### src/rtl/db_scan_ctrl_pkg.sv
// Shared constants and types for the db_scan_ctrl switch debounce controller.
package db_pkg;

    localparam int DB_TICK_BITS    = 20;
    localparam int DB_STABLE_TICKS = 3;

    typedef enum logic {
        EMPTY = 1'b0,
        FULL  = 1'b1
    } slot_state_t;

    function automatic int wrap_inc(input int idx, input int n);
        return (idx + 1 >= n) ? 0 : idx + 1;
    endfunction

endpackage

### src/rtl/db_scan_ctrl_if.sv
// Valid/ready debounced-event port of db_scan_ctrl; master = controller, slave = consumer.
interface db_evt_if #(
    parameter int N_CH = 4
);
    localparam int CH_W = $clog2(N_CH);

    logic            evt_valid;
    logic            evt_ready;
    logic [CH_W-1:0] evt_ch;
    logic            evt_rise;
    logic            evt_overrun;

    modport master (
        output evt_valid,
        output evt_ch,
        output evt_rise,
        output evt_overrun,
        input  evt_ready
    );

    modport slave (
        input  evt_valid,
        input  evt_ch,
        input  evt_rise,
        input  evt_overrun,
        output evt_ready
    );

endinterface

### src/rtl/db_scan_ctrl_chan.sv
// One debounce channel: 2-flop synchroniser, tick-qualified stability counter and db flop.
module db_chan
    import db_pkg::*;
#(
    parameter int STABLE_TICKS = DB_STABLE_TICKS
) (
    input  logic clk,
    input  logic reset_n,
    input  logic i_tick,
    input  logic i_sw,
    output logic o_db,
    output logic o_edge,
    output logic o_new
);

    localparam int CNT_W = $clog2(STABLE_TICKS + 1);

    logic             r_meta;
    logic             r_s;
    logic             r_db;
    logic [CNT_W-1:0] r_cnt;
    logic             w_mis;
    logic             w_flip;

    assign w_mis  = r_s ^ r_db;
    // Flip on the tick that would complete STABLE_TICKS mismatching ticks.
    assign w_flip = w_mis && i_tick && (r_cnt == CNT_W'(STABLE_TICKS - 1));

    always_ff @(posedge clk or negedge reset_n) begin
        if (!reset_n) begin
            r_meta <= 1'b0;
            r_s    <= 1'b0;
            r_db   <= 1'b0;
            r_cnt  <= '0;
        end else begin
            r_meta <= i_sw;
            r_s    <= r_meta;
            if (!w_mis) begin
                r_cnt <= '0;
            end else if (w_flip) begin
                r_db  <= r_s;
                r_cnt <= '0;
            end else if (i_tick) begin
                r_cnt <= r_cnt + 1'b1;
            end
        end
    end

    assign o_db   = r_db;
    assign o_edge = w_flip;
    assign o_new  = r_s;

endmodule

### src/rtl/db_scan_ctrl.sv
// Multi-channel debounce controller with round-robin event serialisation.
// Optional feature macro: DB_RELEASE_EVT_EN (release edges also produce events).
module db_scan_ctrl
    import db_pkg::*;
#(
    parameter int N_CH         = 4,
    parameter int TICK_BITS    = DB_TICK_BITS,
    parameter int STABLE_TICKS = DB_STABLE_TICKS
) (
    input  logic            clk,
    input  logic            reset_n,
    input  logic [N_CH-1:0] sw,
    output logic [N_CH-1:0] db,
    db_evt_if.master        evt
);

    localparam int CH_W = $clog2(N_CH);

    logic [TICK_BITS-1:0] r_presc;
    logic                 w_tick;
    logic [N_CH-1:0]      w_edge;
    logic [N_CH-1:0]      w_new;
    logic [N_CH-1:0]      w_qual;
    logic [N_CH-1:0]      w_clr;
    logic [N_CH-1:0]      w_ovr_vec;
    logic [N_CH-1:0]      r_pend;
    logic                 r_ovr;
    slot_state_t          r_state;
    logic [CH_W-1:0]      r_rr;
    logic [CH_W-1:0]      r_ch;
    logic [CH_W-1:0]      w_gnt;
    logic                 w_any;
    logic                 w_hs;
    logic                 w_load;

    assign w_tick = &r_presc;

    always_ff @(posedge clk or negedge reset_n) begin
        if (!reset_n) begin
            r_presc <= '0;
        end else begin
            r_presc <= r_presc + 1'b1;
        end
    end

    for (genvar g = 0; g < N_CH; g++) begin : g_ch
        db_chan #(
            .STABLE_TICKS(STABLE_TICKS)
        ) u_chan (
            .clk    (clk),
            .reset_n(reset_n),
            .i_tick (w_tick),
            .i_sw   (sw[g]),
            .o_db   (db[g]),
            .o_edge (w_edge[g]),
            .o_new  (w_new[g])
        );
    end

`ifdef DB_RELEASE_EVT_EN
    assign w_qual = w_edge;
`else
    assign w_qual = w_edge & w_new;
`endif

    // Lowest offset from r_rr wins; later loop iterations are closer and overwrite.
    always_comb begin
        int v_idx;
        w_any = 1'b0;
        w_gnt = '0;
        v_idx = 0;
        for (int k = N_CH - 1; k >= 0; k--) begin
            v_idx = int'(r_rr) + k;
            if (v_idx >= N_CH) v_idx = v_idx - N_CH;
            if (r_pend[v_idx]) begin
                w_any = 1'b1;
                w_gnt = CH_W'(v_idx);
            end
        end
    end

    assign w_hs   = (r_state == FULL) && evt.evt_ready;
    assign w_load = w_any && ((r_state == EMPTY) || w_hs);

    always_comb begin
        w_clr     = '0;
        w_ovr_vec = '0;
        for (int i = 0; i < N_CH; i++) begin
            w_clr[i]     = w_load && (w_gnt == CH_W'(i));
            w_ovr_vec[i] = w_qual[i] && r_pend[i] && !w_clr[i];
        end
    end

    always_ff @(posedge clk or negedge reset_n) begin
        if (!reset_n) begin
            r_pend <= '0;
            r_ovr  <= 1'b0;
        end else begin
            r_pend <= (r_pend & ~w_clr) | w_qual;
            r_ovr  <= |w_ovr_vec;
        end
    end

    always_ff @(posedge clk or negedge reset_n) begin
        if (!reset_n) begin
            r_state <= EMPTY;
            r_rr    <= '0;
            r_ch    <= '0;
        end else if (w_load) begin
            r_state <= FULL;
            r_ch    <= w_gnt;
            r_rr    <= CH_W'(wrap_inc(int'(w_gnt), N_CH));
        end else if (w_hs) begin
            r_state <= EMPTY;
        end
    end

`ifdef DB_RELEASE_EVT_EN
    logic [N_CH-1:0] r_dir;
    logic            r_rise;

    // The loaded direction is the pre-edge value, so a same-cycle edge stays pending intact.
    always_ff @(posedge clk or negedge reset_n) begin
        if (!reset_n) begin
            r_dir  <= '0;
            r_rise <= 1'b0;
        end else begin
            r_dir <= (r_dir & ~w_qual) | (w_new & w_qual);
            if (w_load) r_rise <= r_dir[w_gnt];
        end
    end

    assign evt.evt_rise = r_rise;
`else
    assign evt.evt_rise = 1'b1;
`endif

    assign evt.evt_valid   = (r_state == FULL);
    assign evt.evt_ch      = r_ch;
    assign evt.evt_overrun = r_ovr;

endmodule

### src/flat_wrapper.sv
// flat-port wrapper written by rule: the top's interface ports become plain ports
module db_scan_ctrl_flat import db_pkg::*;
#(
    parameter int N_CH         = 4,
    parameter int TICK_BITS    = DB_TICK_BITS,
    parameter int STABLE_TICKS = DB_STABLE_TICKS
)
  (clk, reset_n, sw, db, evt_evt_valid, evt_evt_ch, evt_evt_rise, evt_evt_overrun, evt_evt_ready);
  db_evt_if #(.N_CH(N_CH)) evt_i ();
  input  logic clk;
  input  logic reset_n;
  input  logic [N_CH-1:0] sw;
  output logic [N_CH-1:0] db;
  output wire logic [$bits(evt_i.evt_valid)-1:0] evt_evt_valid;
  output wire logic [$bits(evt_i.evt_ch)-1:0] evt_evt_ch;
  output wire logic [$bits(evt_i.evt_rise)-1:0] evt_evt_rise;
  output wire logic [$bits(evt_i.evt_overrun)-1:0] evt_evt_overrun;
  input wire logic [$bits(evt_i.evt_ready)-1:0] evt_evt_ready;
  assign evt_evt_valid = evt_i.evt_valid;
  assign evt_evt_ch = evt_i.evt_ch;
  assign evt_evt_rise = evt_i.evt_rise;
  assign evt_evt_overrun = evt_i.evt_overrun;
  assign evt_i.evt_ready = evt_evt_ready;
  db_scan_ctrl #(.N_CH(N_CH), .TICK_BITS(TICK_BITS), .STABLE_TICKS(STABLE_TICKS)) u_core (.clk(clk), .reset_n(reset_n), .sw(sw), .db(db), .evt(evt_i));
endmodule
### config.mk
export PLATFORM = asap7
export DESIGN_NAME = db_scan_ctrl_flat
export DESIGN_NICKNAME = d
export VERILOG_FILES = /design/src/rtl/db_scan_ctrl_pkg.sv /design/src/rtl/db_scan_ctrl_if.sv /design/src/rtl/db_scan_ctrl_chan.sv /design/src/rtl/db_scan_ctrl.sv /design/src/flat_wrapper.sv
export SDC_FILE = /design/constraint.sdc
export NUM_CORES = 1
export LEC_CHECK = 0
export ABC_AREA = 1
export ABC_CLOCK_PERIOD_IN_PS = 370
export BUFFER_PORTS_ARGS = -buffer_cell BUFx2_ASAP7_75t_R
export CELL_PAD_IN_SITES_DETAIL_PLACEMENT = 0
export CELL_PAD_IN_SITES_GLOBAL_PLACEMENT = 2
export CORE_ASPECT_RATIO = 1.2
export CORE_UTILIZATION = 43
export CORNER = BC
export DETAILED_ROUTE_END_ITERATION = 7
export PLACE_DENSITY_LB_ADDON = 0.08
export SLEW_MARGIN = 20
export SYNTH_ARGS = -nofsm -noshare
export SYNTH_HDL_FRONTEND = slang
export SYNTH_HIERARCHICAL = 1
export SYNTH_MINIMUM_KEEP_SIZE = 0
export SYNTH_SLANG_ARGS = --single-unit
### constraint.sdc
# times in ps, capacitances in fF
create_clock -name clk -period 370 [get_ports clk]
set_input_delay 74 -clock clk [delete_from_list [all_inputs] [get_ports clk]]
set_output_delay 74 -clock clk [all_outputs]
set_load 1 [all_outputs]
==> reports/metrics.cfg <==
[global_routing]
globalRouteTotalUtil = 0.05495
gr-total-overflow = 0
grt_pass1_vias = 2131
grt_max_degree = 51
grt_pass1_wl_um = 998

[clock_tree]
clock_latency_ps = 44
h-tree-depth = 2
cts.clk_slew.worst_paths_ps = 36
numCtsBuffers = 5
cts_setup_buffers = 0
holdBufCountCts = 0
cts.sinks = 50
root_buffer = BUFx2
cts_max_path_buffers = 2
cts_tree = done
cts_resized = 0

[place]
gp_congestion = 0.5344
io_buffers = 14
place_ws_ps = 47.16
hpwl_um = 469.1
place_area_um2 = 47.18
dp.cells = 416

[worst_setup_path]
critPathLaunchType = flip-flop
critPathMaxStageDelay_ps = 58
cp_slowest_cell = DFFASRHQNx1
worstPathRequired_ps = 398
ff2ff_setup_slack_ps = 39
cp_max_fo = 9
path_class = reg2reg
ff2ff_path_depth = 17
startpoint = u_core/r_presc[0]
crit_path_end_kind = flip-flop
crit_arrival_ps = 359
crit_top_cell = NAND2x2
cp_cell_sequence = NOR2x2 -> NAND2x2 -> NOR2x2 -> NAND2x2 -> NOR2x2 -> NAND2x2 -> NOR2x2 -> NAND3x1 -> NOR2x1 -> AND2x2 -> BUFx3 -> AND2x4 -> NAND2x2 -> NOR2x1 -> AND3x1 -> AOI21x1 -> NAND2x2
reg2reg_from = u_core/r_presc[0]

[yosys]
yosysSeqAreaShare = 0.4491
synthSimpleGateAreaFrac = 0.2715
synth_cells = 280
synth-compound-area-share = 0.1154
synth_comb_area_leader = simple AND/OR/NAND/NOR gates
synth_area_um2 = 42.21
synth.avg_cell_area_um2 = 0.1507
synthAdderAreaFrac = 0
synth_xor_area_frac = 0.08497
synth_cell_types = 30
synth_seq_cells = 50
synth_warnings = 37

[sta]
slew_headroom = 0.4950
fmax_ghz = 3.026
drv_slew = 0
rsz0062_at_grt = false
finalCriticalPeriod_ps = 330.5
min_period_over_period = 0.8933
worst_pin_slew_ps = 161.6
fin_skew_ps = 5.597
final.setup.worst_slack_ps = 39.49
timing.hold.ws_ps = 25.91
setup_viol = 0
fin_setup_tns_ps = 0
hold_viol = 0

[floorplanning]
start_util = 0.4445
core_area_um2 = 94.96
die_w_um = 11.04
dieArea_um2 = 141.9
rows = 39
ios = 16
die_h_um = 12.85

[min_path]
hp-class = in2reg
hp-start = sw[2]
whs_path_depth = 1

[pwr]
fin_total_pwr_mw = 0.4566
max-vdd-ir-drop_mv = 2.416
p_leak_nw = 23.32
p_per_area_nw_per_um2 = 9556

[route]
drc = 0
drtAntennaViolNets = 0
wire_per_inst_um = 1.356
drt-initial-drc-count = 52
vias = 2211
via_per_inst = 5.215
drtPass1Iterations = 2
routed_wl_um = 575

[finish]
final_layout_size_suffix_gt1_frac = 0.2572
diodes = 0
stdcell_area_um2 = 47.78
areaGrowthSynthToFinish_pct = 13.20
final_util = 0.5031
fin_nets = 352
final_cells = 424

[run_status]
status = completed

[job]
cap_violations = 0

## layout make-up
cell class                 count  area (µm²)
timing repair buffer          15       1.108
clock buffer                   6      0.4374
multi-input combinational    167       19.92
sequential                    50       18.95
tap                           78       2.274
clock inverter                 2      0.1604
inverter                      55       2.697
fill                         525       47.18
tie                           51       2.231
## report_power, final
group	internal, mW	switching, mW
logic	0.0701	0.113
registers	0.152	0.0303
clock network	0.0254	0.0656
total	0.248	0.209
## critical path, delay by kind of cell, from the launching register on
kind | cells | cell delay, ps
AOI/OAI and AO/OA | 1 | 12
buffers and inverters | 1 | 26
DFF | 1 | 58
and+or+nand+nor | 15 | 214
## cell families after synthesis
family	count (synthesis)
buf+inv	58
flops	50
other cells	5
simple gates	102
compound gates	43
xor+xnor	22
## final timing paths
| path | to |
|---|---|
| worst max-delay path | u_core/evt.evt_overrun |
| worst min-delay path | u_core/g_ch[2].u_chan/r_meta |
| worst max register to register | u_core/evt.evt_overrun |
| worst min register to register | u_core/g_ch[0].u_chan/o_new |
| max in group asynchronous | u_core/g_ch[0].u_chan/o_new |
| min in group asynchronous | u_core/r_presc[10] |
## synthesized netlist by cell type (all sizes together)
cell	instances	share of area
INV	55	0.064
DFFASRHQN	50	0.45
NAND2	46	0.11
NOR2	30	0.076
AOI21	21	0.058
XOR2	17	0.065
OAI21	13	0.036
AND2	11	0.028
NAND3	8	0.034
AO21	7	0.015
TIEHI	5	0.0052
XNOR2	5	0.020
AND3	4	0.0086
BUF	3	0.010
AND4	1	0.0024
AO22	1	0.0035
NOR3	1	0.0069
OAI22	1	0.0035
OR4	1	0.0024
## routing by layer
metal	vias up	track usage	wire, µm
M3	37	0.1250	328
M7	-	0	0
M4	15	0.01555	20
M1	908	-	-
M2	1251	0.1089	212
M5	0	0.01696	13
M6	0	0	0
## state kept, by name, indices dropped and copies added, names as in the netlist
register	cells
u_core/evt.evt_ch	2
u_core/evt.evt_overrun	1
u_core/evt.evt_valid	1
u_core/g_ch.u_chan/o_db	4
u_core/g_ch.u_chan/o_new	4
u_core/g_ch.u_chan/r_cnt	8
u_core/g_ch.u_chan/r_meta	4
u_core/r_pend	4
u_core/r_presc	20
u_core/r_rr	2
## placed cells by master, fill, tap and decap left out, types with 10 or more instances in the layout
master       count
TIEHIx1         51
INVx1           45
NAND2x1         33
XOR2x2          17
OAI21x1         13
NOR2x2          10
NAND2x2         13
NOR2x1          20
BUFx2           20
AOI21x1         21
DFFASRHQNx1     50
Power figures use the tool's default switching activity.
